[src/rtl/gem_kchar_tx.sv]
// GEM optohybrid frame-separator K-character generator, one per fiber.
// Sends BC/F7/FB/FD with BC0, overflow and resync markers plus fault injection.
module gem_kchar_tx #(
    parameter int ORBIT_LEN   = 3564,
    parameter int BC0_BX      = 0,
    parameter int RESYNC_HOLD = 16
) (
    input  logic        clock,
    input  logic        global_reset,
    input  logic        enable,
    input  logic        ttc_resync,
    input  logic        overflow,
    input  logic        inject_err,
    input  logic        inject_slip,
    output logic [7:0]  kchar,
    output logic        kchar_valid,
    output logic        bc0_sent,
    output logic        resync_sent,
    output logic        sync_done,
    output logic [11:0] bx_count,
    output logic [15:0] ovf_count
);

    typedef enum logic [1:0] {
        IDLE,
        RESYNC,
        MARK,
        RUN
    } state_t;

    localparam logic [7:0]  HOLD_LD = (RESYNC_HOLD == 0) ? 8'd1 : 8'(RESYNC_HOLD);
    localparam logic [11:0] BX_LAST = 12'(ORBIT_LEN - 1);
    localparam logic [11:0] BX_BC0  = 12'(BC0_BX);

    localparam logic [7:0] K_IDLE = 8'h00;
    localparam logic [7:0] K_BC0  = 8'h1C;
    localparam logic [7:0] K_RSYN = 8'h3C;
    localparam logic [7:0] K_OVF  = 8'hFE;

    state_t      state;
    logic [7:0]  hold;
    logic [1:0]  sep_idx;
    logic        err_pend;
    logic        slip_pend;

    logic [11:0] bx_next;
    logic        in_run;
    logic        err_eff;
    logic        slip_eff;
    logic [7:0]  emit_k;
    logic        emit_bc0;
    logic        emit_ovf;
    logic [1:0]  emit_idx;
    logic        emit_err_pend;
    logic        emit_slip_pend;

    function automatic logic [7:0] sep_char(input logic [1:0] idx);
        logic [7:0] c;
        unique case (idx)
            2'd0:    c = 8'hBC;
            2'd1:    c = 8'hF7;
            2'd2:    c = 8'hFB;
            default: c = 8'hFD;
        endcase
        return c;
    endfunction

    // Character selection for the next RUN cycle (BC0 > FE > error > separator).
    always_comb begin
        bx_next        = (bx_count == BX_LAST) ? 12'd0 : bx_count + 12'd1;
        in_run         = (state == RUN);
        err_eff        = err_pend | (inject_err & in_run);
        slip_eff       = slip_pend | (inject_slip & in_run);
        emit_k         = sep_char(sep_idx);
        emit_bc0       = 1'b0;
        emit_ovf       = 1'b0;
        emit_idx       = sep_idx + 2'd1;
        emit_err_pend  = err_eff;
        emit_slip_pend = slip_eff;
        if (bx_next == BX_BC0) begin
            emit_k   = K_BC0;
            emit_bc0 = 1'b1;
        end else if (overflow) begin
            emit_k   = K_OVF;
            emit_ovf = 1'b1;
        end else begin
            if (err_eff) begin
                emit_k = K_IDLE;
            end
            if (slip_eff) begin
                emit_idx = sep_idx;
            end
            emit_err_pend  = 1'b0;
            emit_slip_pend = 1'b0;
        end
    end

    // Link state machine with registered K-char stream outputs.
    always_ff @(posedge clock) begin
        if (global_reset) begin
            state       <= IDLE;
            hold        <= 8'd0;
            sep_idx     <= 2'd0;
            err_pend    <= 1'b0;
            slip_pend   <= 1'b0;
            kchar       <= K_IDLE;
            kchar_valid <= 1'b0;
            bc0_sent    <= 1'b0;
            resync_sent <= 1'b0;
            sync_done   <= 1'b0;
            bx_count    <= 12'd0;
            ovf_count   <= 16'd0;
        end else begin
            bc0_sent    <= 1'b0;
            resync_sent <= 1'b0;
            if (!enable) begin
                state       <= IDLE;
                sep_idx     <= 2'd0;
                err_pend    <= 1'b0;
                slip_pend   <= 1'b0;
                kchar       <= K_IDLE;
                kchar_valid <= 1'b0;
                sync_done   <= 1'b0;
            end else if (state == IDLE ||
                         (state == RUN && ttc_resync)) begin
                state       <= RESYNC;
                hold        <= HOLD_LD;
                sep_idx     <= 2'd0;
                err_pend    <= 1'b0;
                slip_pend   <= 1'b0;
                kchar       <= K_IDLE;
                kchar_valid <= 1'b0;
                sync_done   <= 1'b0;
            end else if (state == RESYNC) begin
                sep_idx     <= 2'd0;
                kchar_valid <= 1'b0;
                sync_done   <= 1'b0;
                if (ttc_resync) begin
                    hold  <= HOLD_LD;
                    kchar <= K_IDLE;
                end else if (hold <= 8'd1) begin
                    state       <= MARK;
                    hold        <= 8'd0;
                    kchar       <= K_RSYN;
                    kchar_valid <= 1'b1;
                    resync_sent <= 1'b1;
                    bx_count    <= 12'd0;
                    sep_idx     <= 2'd1;
                end else begin
                    hold  <= hold - 8'd1;
                    kchar <= K_IDLE;
                end
            end else begin
                state       <= RUN;
                kchar       <= emit_k;
                kchar_valid <= 1'b1;
                sync_done   <= 1'b1;
                bc0_sent    <= emit_bc0;
                bx_count    <= bx_next;
                sep_idx     <= emit_idx;
                err_pend    <= emit_err_pend;
                slip_pend   <= emit_slip_pend;
                if (emit_ovf && ovf_count != 16'hFFFF) begin
                    ovf_count <= ovf_count + 16'd1;
                end
            end
        end
    end

endmodule
[config.mk]
export PLATFORM = ihp-sg13g2
export DESIGN_NAME = gem_kchar_tx
export DESIGN_NICKNAME = d
export VERILOG_FILES = /design/src/rtl/gem_kchar_tx.sv
export SDC_FILE = /design/constraint.sdc
export NUM_CORES = 1
export LEC_CHECK = 0
export BUFFER_PORTS_ARGS = -buffer_cell sg13g2_buf_2
export CORE_ASPECT_RATIO = 2
export CORE_MARGIN = 20
export CORE_UTILIZATION = 40
export DETAILED_ROUTE_END_ITERATION = 8
export PLACE_DENSITY_LB_ADDON = 0.15
export SETUP_SLACK_MARGIN = 0.3
export SLEW_MARGIN = 25
export SYNTH_ARGS = -nofsm -noshare
export SYNTH_HDL_FRONTEND = slang
export SYNTH_SLANG_ARGS = --single-unit
[constraint.sdc]
create_clock -name clock -period 1 [get_ports clock]
set_input_delay 0.2 -clock clock [delete_from_list [all_inputs] [get_ports clock]]
set_output_delay 0.2 -clock clock [all_outputs]
set_load 0.01 [all_outputs]
==> results of run 1 <==
==> worst paths after layout <==
path | start | endpoint | slack [ns] | depth (start not counted)
worst max-delay path | bx_count[10] | sep_idx[1] | -0.27 | 7
worst min-delay path | inject_slip | slip_pend | 0.22 | 3
worst max register to register | bx_count[10] | sep_idx[1] | -0.27 | 7
worst min register to register | slip_pend | slip_pend | 0.32 | 2
==> per-stage QoR <==
step	util [%]	std cells	instance area [µm²]	hold WS [ns]
after detailed placement	54.82	540	7060	0.3093
final	68.27	590	8793	0.2222
after global placement	54.82	540	7060	0.2924
after CTS	62.92	571	8103	0.2124
after floorplan	-	379	5793	0.2604
after global routing	68.27	590	8793	0.2194
==> power by group <==
group	switching (mW)	internal (mW)	total, mW
Clock	0.553	0.725	1.28
Sequential	0.0111	2.96	2.97
Combinational	0.171	0.140	0.310
Total	0.735	3.83	4.56
==> layer usage <==
metal	routed length, µm	global-route usage (%)	vias up	part of all wire, %
Metal1	-	-	1680	-
Metal4	891	0.3704	0	6.7
Metal5	0	0	-	0
Metal3	4462	8.658	118	33
Metal2	8011	21.39	1348	60
==> worst register-to-register path: cells and delay by family, from the launching register on <==
kind            cells  stage delay (ns)
buf+inv             2             0.20
mux                 1             0.18
compound gates      1             0.17
simple gates        3             0.40
flops               1             0.21
==> state kept, by name (all words and copies together) (netlist names) <==
register	count
state	2
bx_count	12
slip_pend	1
hold	8
resync_sent	1
kchar	8
ovf_count	16
sync_done	1
kchar_valid	1
err_pend	1
bc0_sent	1
sep_idx	2
==> final cells by class <==
cell class,instances,area [µm²],share of cell area [%]
clock inverter,2,10.89,0.1238
sequential,54,2694,30.64
inverter,28,156.0,1.775
timing repair buffer,206,2700,30.71
multi-input combinational,232,2591,29.47
clock buffer,14,248.6,2.827
tie,54,391.9,4.457
==> Yosys cell counts <==
cell      count
inv_1        28
buf_4         2
nand2b_1      1
nor4_1        8
xor2_1        2
or3_2         1
nor3_1       13
nand2_1      12
nand4_1      13
buf_1         6
o21ai_1      22
a21oi_1      35
nor4_2        3
nor3_2        5
and3_1        2
buf_8         3
a221oi_1      6
nand2_2       2
nor2_1       32
or3_1         2
tiehi         1
dfrbpq_1     54
nand3b_1      4
or2_1         3
nor2b_1      10
nand3_1      18
a22oi_1       3
mux2_1        8
or4_1         5
a21o_1        7
and4_1        2
xnor2_1       4
and2_1        9
==> cell families after synthesis <==
group | count (synthesis) | synth area share (%)
muxes | 8 | 2.723
xor gates and xnor gates | 6 | 1.634
other | 1 | 0.1361
DFF | 54 | 49.63
AOI/OAI and AO/OA | 73 | 13.61
buffers and inverters | 39 | 5.548
and+or+nand+nor | 145 | 26.72
==> timing repair <==
action	in CTS	in global routing
gates resized for setup	91	72
hold buffers	0	0
setup buffers	15	19
pin swaps	32	30
setup endpoints to repair	82	82
==> summary.txt, run 1 <==
Run status
  – Status: finished, violations left
  – Failing checks: negative setup slack

Power
  – Leakage power: 331.6 nW
  – VDD IR max: 0.007230 V
  – Total power draw: 4.562 mW
  – P per Cell Area: 518.8 nW/µm²

Critical path
  – WS Path Type: register to register
  – Critical Path End Type: register
  – WP data required: 1.07 ns
  – Critical path peak fanout: 5
  – Critical Path AT: 1.33 ns
  – Critical path's largest stage delay: 0.21 ns
  – Critical path's top delay family: simple AND/OR/NAND/NOR gates
  – CP Buf/Inv Count: 2
  – Critical path, cell by cell: buf_2 > nand4_1 > buf_1 > nor3_2 > a221oi_1 > nor2_1 > mux2_1
  – Max stage delay cell, worst path: dfrbpq_2
  – CP Launch Type: register

Global routing
  – Largest net degree at the start of global routing: 9
  – Initial antenna violation count: 0
  – First-pass GRT wire length: 19.68 mm
  – Grt total ovfl: 0
  – Vias in the first global route: 2929
  – Global router's overall resource usage: 7.285%

Timing
  – Post-route minimum period: 1.269 ns
  – Least-Margin Pin Slew: 0.2131 ns
  – Fmax: 0.7879 GHz
  – Clk_skew: 0.005475 ns
  – Max Transition Viols Final: 0
  – Final setup TNS: -8.637 ns
  – Hold Vio Cnt, Final: 0
  – Setup ws final: -0.2692 ns
  – Worst slew margin: 91.50%
  – Crit share post-route: 126.9%
  – Max-fanout violation count: 0
  – Final Setup Violations: 52
  – RSZ-0062 raised after global routing: true

CTS
  – Clk slew on worst S/H paths: 0.03 ns
  – Total CTS buffers: 9
  – H-Tree Depth: 3
  – CTS Sinks: 54
  – Worst-case clock buffer depth: 2
  – Root buf cell: buf_8
  – Clock Latency Late Sink: 0.18 ns
  – CTS tree: done

Die
  – Initial core utilization: 41.39%
  – Row count: 42
  – Chip Height: 203.3 µm
  – Well Taps: 0
  – I/O pin cnt: 47
  – Die area: 24720 µm²
  – Total core area: 12880 µm²
  – Die width: 121.6 µm

Routing
  – Via count: 3146
  – DR iter-0 viols: 215
  – Antenna-violating nets left: 0
  – Vias/cell: 5.332
  – DRT Wirelength: 13.36 mm
  – DRT Pass-1 Iters: 4
  – Wirelength per Cell: 22.65 µm
  – DR DRC count: 0

Run
  – Number of max-cap violations: 0

Cells and area
  – FILL cells: 633
  – Nets: 592
  – Most common cell after layout, fill and taps aside: buf_1
  – Ant. Diodes: 0
  – Fraction of layout cells with a size suffix above 1: 35.76%
  – Layout overhead on the synthesized area: 64.94%
  – Most frequent cells in the layout: 88 x buf_1, 64 x buf_8, 57 x buf_2

Synthesis
  – Largest area contributor in the netlist: dfrbpq_1
  – #FFs+latches synth: 54
  – Top-area cell type share of the netlist area: 49.63%
  – Synth Instances: 326
  – Mean area per synthesized cell: 16.35 µm²
  – Ys Warns: 1
  – Synth Cell Area: 5331 µm²
  – Dominant cells by area after synthesis: dfrbpq_1 50%, a21oi_1 6.0%, nor2_1 4.4%, o21ai_1 3.7%, nand3_1 3.1%
  – Seq/Total Area, Yosys: 49.63%
  – Netlist cell types: 33

Min path
  – Hold crit path type: primary input to register

Place
  – DP Wirelength: 9.865 mm
  – Number of port buffers: 46
  – Worst slack at placement: -0.3187 ns
  – Routability Congestion: 0.5092
No activity file was read; power rests on OpenSTA's default activity.
==> inputs of run 2 (changes only) <==
--- a/config.mk
+++ b/config.mk
@@ -6,8 +6,8 @@
 export NUM_CORES = 1
 export LEC_CHECK = 0
 export BUFFER_PORTS_ARGS = -buffer_cell sg13g2_buf_2
-export CORE_ASPECT_RATIO = 2
-export CORE_MARGIN = 20
+export CORE_ASPECT_RATIO = 1.25
+export CORE_MARGIN = 24
 export CORE_UTILIZATION = 40
 export DETAILED_ROUTE_END_ITERATION = 8
 export PLACE_DENSITY_LB_ADDON = 0.15
==> run 2 against run 1 <==
Net effect:
- the run still ends with negative setup slack unresolved
- wire length shrank 7.4%
- worst setup slack gained 0.070 ns
- global-route usage shrank 1.1 points
- critical endpoint is now bx_count[9]
- largest cell class is now flip-flops and latches
==> summary.txt, run 2 (same netlist as run 1, synthesis figures left out) <==
Run
  – Number of max-cap violations: 0 (unchanged)

Critical path
  – Critical Path AT: 1.32 ns (about the same)
  – Critical path's largest stage delay: 0.21 ns (about the same)
  – CP Launch Type: register
  – Critical path, cell by cell: buf_2 > nand4_1 > nor4_2 > buf_2 > buf_8 > nor2_2 > o21ai_1 > a21oi_1
  – Critical path's top delay family: simple AND/OR/NAND/NOR gates
  – Most frequent CP cell: buf_2
  – Critical Path End Type: register
  – WS Path Type: register to register
  – WP data required: 1.13 ns (+0.06 ns)
  – Max stage delay cell, worst path: dfrbpq_2
  – Critical path peak fanout: 4 (-1)
  – CP Buf/Inv Count: 3 (+1)

Power
  – Combinational power share: 7.1% (+0.3 points)
  – P per Cell Area: 483.7 nW/µm² (-6.8%)
  – VDD IR max: 0.009814 V (+36%)
  – Int Pwr: 3.468 mW (-9.4%)
  – Switch Pwr: 687.5 µW (-6.5%)
  – Leakage power: 338.0 nW (+1.9%)
  – Switching share of power: 16.54% (+0.43 points)
  – Reg power frac: 71.0% (+5.8 points)
  – Clock network power share: 21.9% (-6.1 points)
  – Total power draw: 4.156 mW (-8.9%)

Die
  – Die width: 151.3 µm (+24%)
  – I/O pin cnt: 47 (unchanged)
  – Chip Height: 177.1 µm (-13%)
  – Initial core utilization: 41.41% (about the same)
  – Well Taps: 0 (unchanged)
  – Row count: 33 (-21%)
  – Total core area: 12870 µm² (about the same)
  – Die area: 26780 µm² (+8.3%)

Timing
  – RSZ-0062 raised after global routing: true
  – Post-route minimum period: 1.199 ns (-0.07020 ns)
  – Max-fanout violation count: 0 (unchanged)
  – Max Transition Viols Final: 0 (unchanged)
  – Crit share post-route: 119.9% (-7.0 points)
  – Final setup TNS: -4.744 ns (+3.892 ns)
  – Setup ws final: -0.1990 ns (+0.07020 ns)
  – Clk_skew: 0.01482 ns (+0.009348 ns)
  – Least-Margin Pin Slew: 0.2008 ns (-0.01224 ns)
  – Fmax: 0.8340 GHz (+5.9%)
  – Worst slew margin: 91.99% (+0.49 points)
  – Hold Vio Cnt, Final: 0 (unchanged)
  – Final Setup Violations: 48 (-7.7%)

Routing
  – DRT Pass-1 Iters: 4 (unchanged)
  – Via count: 3131 (-0.48%)
  – Antenna-violating nets left: 0 (unchanged)
  – DR WL Metal3: 4.894 mm (+9.7%)
  – Vias/cell: 5.253 (-1.5%)
  – DR iter-0 viols: 93 (-57%)
  – DR DRC count: 0 (unchanged)
  – Wirelength per Cell: 20.76 µm (-8.4%)
  – Wire length on Metal2: 7.152 mm (-11%)
  – DR WL Metal4: 322 µm (-64%)
  – DRT Wirelength: 12.37 mm (-7.4%)

Global routing
  – First-pass GRT wire length: 19.28 mm (-2.0%)
  – Vias in the first global route: 3131 (+6.9%)
  – Initial antenna violation count: 0 (unchanged)
  – Largest net degree at the start of global routing: 9 (unchanged)
  – Global router's overall resource usage: 6.183% (-1.1 points)
  – Grt total ovfl: 0 (unchanged)

Cells and area
  – Post-layout util: 66.75% (-1.5 points)
  – Fin cells: 596 (+1.0%)
  – Most flop-heavy register: ovf_count
  – Most common cell after layout, fill and taps aside: buf_1
  – Max reg flops: 16 (unchanged)
  – Most frequent cells in the layout: 100 x buf_1, 63 x buf_2, 54 x tiehi
  – Fraction of layout cells with a size suffix above 1: 35.23% (-0.53 points)
  – Layout overhead on the synthesized area: 61.20%
  – Nets: 598 (+1.0%)
  – Top flop regs: ovf_count x16, bx_count x12
  – Ant. Diodes: 0 (unchanged)

Place
  – DP Wirelength: 9.016 mm (-8.6%)
  – Placed cell count: 541 (+0.19%)
  – Number of port buffers: 46 (unchanged)
  – Worst slack at placement: -0.1825 ns (+0.1362 ns)
  – Routability Congestion: 0.4747 (-6.8%)

CTS
  – Worst-case clock buffer depth: 2 (unchanged)
  – H-Tree Depth: 3 (unchanged)
  – CTS Sinks: 54 (unchanged)
  – Total CTS buffers: 9 (unchanged)
  – CTS tree: done
  – Clock Latency Late Sink: 0.25 ns (+0.07 ns)
  – Root buf cell: buf_4
  – Clk slew on worst S/H paths: 0.05 ns (+0.02 ns)

Run status
  – Failing checks: negative setup slack
  – Status: finished, violations left

Min path
  – Hold crit path type: primary input to register
run 2: cell types whose count changed in the layout (fill, tap and decap cells not counted), moves of 6 or more:
cell     change
a21oi_1      -6
a21oi_2      +6
buf_8       -12
buf_2        +6
buf_1       +12
run 2: routing by layer:
| layer | vias up | track usage, % | share of wire, % |
|---|---|---|---|
| Metal2 | 1377 | 16.40 | 58 |
| Metal4 | 2 | 0.2733 | 2.6 |
| Metal1 | 1685 | - | - |
| Metal5 | - | 0 | 0.0081 |
| Metal3 | 67 | 9.041 | 40 |
run 2: timing repair:
item,in CTS,in global routing
resized for setup,100,49
setup endpoints to repair,94,94
setup buffers,19,20
pin swaps,43,27
hold buffers,0,0
run 2: layout make-up:
type	count	area, µm²
clock inverters	2	10.89
flip-flops and latches	54	2691
tie cells	54	391.9
fillers	631	4280
multi-input cells	232	2651
clock buffers	14	166.9
repair buffers	212	2517
inverters	28	165.1
run 2: worst paths after layout:
check	start	endpoint	slack, ns	cells after the start
worst max register to register	bx_count[1]	bx_count[9]	-0.20	8
worst min register to register	slip_pend	slip_pend	0.30	2
worst max-delay path	bx_count[1]	bx_count[9]	-0.20	8
worst min-delay path	inject_slip	slip_pend	0.15	3
run 2: power by group through the flow:
stage / clock, mW / sequential [mW] / combinational [mW]
2_1_floorplan: 0 / 3.00 / 0.142
3_3_place_gp: 0 / 2.99 / 0.237
3_5_place_dp: 0 / 2.99 / 0.242
4_1_cts: 0.941 / 2.95 / 0.277
5_1_grt: 1.02 / 2.95 / 0.329
6_report: 0.908 / 2.95 / 0.295
run 2: per-stage QoR:
step / area, µm² / hold WS (ns)
after detailed placement: 7107 / 0.2957
final: 8593 / 0.1501
after floorplan: 5793 / 0.2604
after global placement: 7107 / 0.2998
after global routing: 8593 / 0.1207
after CTS: 8143 / 0.1339
run 2: worst min-delay path, delay by kind of cell:
kind	cells	cell delay [ns]
buffers and inverters	1	0.06
AO/OA/AOI/OAI	1	0.05
AND/OR/NAND/NOR	1	0.04
==> inputs of run 3 (changes only) <==
--- a/config.mk
+++ b/config.mk
@@ -5,6 +5,7 @@
 export SDC_FILE = /design/constraint.sdc
 export NUM_CORES = 1
 export LEC_CHECK = 0
+export ABC_AREA = 1
 export BUFFER_PORTS_ARGS = -buffer_cell sg13g2_buf_2
 export CORE_ASPECT_RATIO = 1.25
 export CORE_MARGIN = 24
==> constraint.sdc (replaced) <==
create_clock -name clock -period 1.4 [get_ports clock]
set_input_delay 0.28 -clock clock [delete_from_list [all_inputs] [get_ports clock]]
set_output_delay 0.28 -clock clock [all_outputs]
set_load 0.01 [all_outputs]
==> run 3 against run 2 <==
Net effect:
- the run still ends with negative setup slack unresolved
- clock-buffer cell count shrank 1
- cell area shrank 15%
- core utilization down 6.7 points
- flip-flop and latch count unchanged
- die area is 2.9% lower
- critical endpoint is now ovf_count[3]
==> summary.txt, run 3 <==
Die
  – Die area: 26010 µm² (-2.9%)
  – Total core area: 12190 µm² (-5.3%)
  – Die width: 149.1 µm (-1.4%)
  – Chip Height: 174.4 µm (-1.5%)
  – I/O pin cnt: 47 (unchanged)
  – Well Taps: 0 (unchanged)
  – Initial core utilization: 41.93% (+0.53 points)
  – Row count: 32 (-3.0%)

Timing
  – RSZ-0062 raised after global routing: true
  – Post-route minimum period: 1.483 ns (+0.2843 ns)
  – Setup ws final: -0.08331 ns (+0.1157 ns)
  – Clk_skew: 0.007199 ns (-0.007624 ns)
  – Fmax: 0.6742 GHz (-19%)
  – Max Transition Viols Final: 0 (unchanged)
  – Least-Margin Pin Slew: 0.2527 ns (+0.05187 ns)
  – Crit share post-route: 106.0% (-14 points)
  – Worst slew margin: 89.92% (-2.1 points)
  – Final setup TNS: -0.9708 ns (+3.774 ns)
  – Final Setup Violations: 15 (-69%)
  – Max-fanout violation count: 0 (unchanged)
  – Hold slack: 0.1887 ns (+0.03868 ns)
  – Hold Vio Cnt, Final: 0 (unchanged)

Run status
  – Status: finished, violations left
  – Failing checks: negative setup slack

CTS
  – H-Tree Depth: 3 (unchanged)
  – CTS tree: done
  – Root buf cell: buf_4
  – Worst-case clock buffer depth: 2 (unchanged)
  – Clk slew on worst S/H paths: 0.05 ns (about the same)
  – Total CTS buffers: 9 (unchanged)
  – CTS Sinks: 54 (unchanged)
  – Clock Latency Late Sink: 0.24 ns (about the same)

Place
  – DP Wirelength: 7.782 mm (-14%)
  – Worst slack at placement: -0.07915 ns (+0.1033 ns)
  – Number of port buffers: 46 (unchanged)
  – Routability Congestion: 0.5215 (+9.9%)
  – Area after DPL: 6354 µm² (-11%)

Cells and area
  – Layout overhead on the synthesized area: 43.26%
  – Top flop regs: ovf_count x16, bx_count x12
  – Most frequent cells in the layout: 91 x buf_1, 58 x buf_2, 54 x tiehi
  – Nets: 557 (-6.9%)
  – Most common cell after layout, fill and taps aside: buf_1
  – Fraction of layout cells with a size suffix above 1: 32.67% (-2.6 points)
  – Post-Layout Inst Area: 7325 µm² (-15%)
  – Ant. Diodes: 0 (unchanged)
  – Max reg flops: 16 (unchanged)
  – Most flop-heavy register: ovf_count

Critical path
  – Critical Path End Type: register
  – Critical Path AT: 1.60 ns (+0.28 ns)
  – WS Path Type: register to register
  – Worst r2r path cells: 12 (+4)
  – CP Launch Type: register
  – R2R setup slack: -0.08 ns (+0.12 ns)
  – Critical path peak fanout: 7 (+3)
  – WP data required: 1.52 ns (+0.39 ns)

Synthesis
  – Largest area contributor in the netlist: dfrbpq_1
  – Netlist cell types: 27 (-18%)
  – #FFs+latches synth: 54 (unchanged)
  – Ys Warns: 1 (unchanged)
  – Synth Flop Type: dfrbpq_1
  – Most numerous cell in the Yosys netlist: dfrbpq_1
  – Synth Instances: 337 (+3.4%)
  – Mean area per synthesized cell: 15.17 µm² (-7.2%)
  – Top-area cell type share of the netlist area: 51.74% (+2.1 points)
  – Dominant cells by area after synthesis: dfrbpq_1 52%, nand2_1 7.4%, nor2_1 5.8%, a21oi_1 4.4%, inv_1 4.4%
  – Seq/Total Area, Yosys: 51.74% (+2.1 points)
  – Top cells by count, synth: 54 x dfrbpq_1, 52 x nand2_1, 41 x inv_1, 41 x nor2_1, 25 x a21oi_1
  – Synth Cell Area: 5113 µm² (-4.1%)

Min path
  – Hold crit path type: primary input to register
  – Hold depth: 2 (-1)

Routing
  – DRT Pass-1 Iters: 4 (unchanged)
  – DR iter-0 viols: 119 (+28%)
  – Via count: 2727 (-13%)
  – Antenna-violating nets left: 0 (unchanged)
  – Wirelength per Cell: 19.24 µm (-7.3%)
  – DRT Wirelength: 10.66 mm (-14%)
  – Vias/cell: 4.922 (-6.3%)
  – DR DRC count: 0 (unchanged)

Global routing
  – First-pass GRT wire length: 16.52 mm (-14%)
  – Largest net degree at the start of global routing: 9 (unchanged)
  – Global Route Metal2 Usage: 15.13% (-1.3 points)
  – Initial antenna violation count: 0 (unchanged)
  – Metal4 Use GR: 0.1386% (-0.13 points)
  – Grt total ovfl: 0 (unchanged)
  – Vias in the first global route: 2700 (-14%)
  – Busiest grt layer: Metal2
  – Global router's overall resource usage: 5.564% (-0.62 points)
  – Metal3 GRT Util: 7.746% (-1.3 points)

Power
  – Total power draw: 2.890 mW (-30%)
  – P per Cell Area: 394.5 nW/µm² (-18%)
  – VDD IR max: 0.004877 V (-50%)
  – Leakage power: 336.2 nW (-0.54%)

Run
  – Number of max-cap violations: 0 (unchanged)
-- run 3: cell types whose count changed after synthesis, sizes merged, moves of 7 or more --
cell,before,now
nand2,14,60
nor2,32,58
inv,28,43
and2,9,0
nand4,13,4
nor2b,10,1
nor4,11,2
o21ai,22,13
mux2,8,0
a21o,7,0
xnor2,4,11
-- run 3: cell families (layout without fill, tap and decap cells) --
| kind of cell | after synthesis | after routing | share of synthesized area, % |
|---|---|---|---|
| other cells | 1 | 54 | 0.1419 |
| buf+inv | 51 | 215 | 6.494 |
| xor+xnor | 11 | 11 | 3.123 |
| compound gates | 51 | 51 | 10.22 |
| simple gates | 169 | 169 | 28.28 |
| flops | 54 | 54 | 51.74 |
-- run 3: metrics by stage --
stage                     utilization (%)  cells
after global placement              52.11    477
final                               60.07    554
after detailed placement            52.11    477
after floorplan                         -    390
after CTS                           57.86    541
after global routing                60.07    554
-- run 3: worst max-delay path, stage by stage, from the launching register on --
cell,delay [ns]
dfrbpq_2,0.20
nand2_2,0.06
nor3_2,0.10
nand4_1,0.17
nor3_2,0.11
nand4_1,0.16
nor3_2,0.11
nand3_1,0.12
buf_1,0.11
buf_4,0.09
nand3_1,0.04
nand2_1,0.06
nor2_2,0.06
-- run 3: where the power goes --
group | switching (mW) | total [mW] | internal [mW]
Clock | 0.331 | 0.605 | 0.274
Sequential | 0.00770 | 2.11 | 2.10
Combinational | 0.109 | 0.176 | 0.0668
-- run 3: worst paths after layout --
check	startpoint	endpoint
min reg2reg	hold[7]	hold[7]
min	global_reset	ovf_count[13]
max	ovf_count[0]	ovf_count[3]
max reg2reg	ovf_count[0]	ovf_count[3]
-- run 3: repair_timing --
action | 4_1_cts | 5_1_grt
gates resized for setup | 45 | 29
endpoints found under the setup margin | 41 | 53
endpoints found under the hold margin | 0 | 0
pin swaps | 23 | 16
hold buffers | 0 | 0
setup buffers | 49 | 13
-- run 3: final cells by class --
cell class              count  area [µm²]
tie cells                  54       391.9
repair buffers            157        1479
inverters                  43       268.5
flip-flops and latches     54        2660
fillers                   682        4868
clock buffers              13       159.7
clock inverters             2       10.89
multi-input cells         231        2355
-- run 3: metal layers --
layer | wire length [µm] | vias up
Metal5 | 0 | -
Metal4 | 376 | 0
Metal3 | 4152 | 58
Metal1 | - | 1521
Metal2 | 6132 | 1148
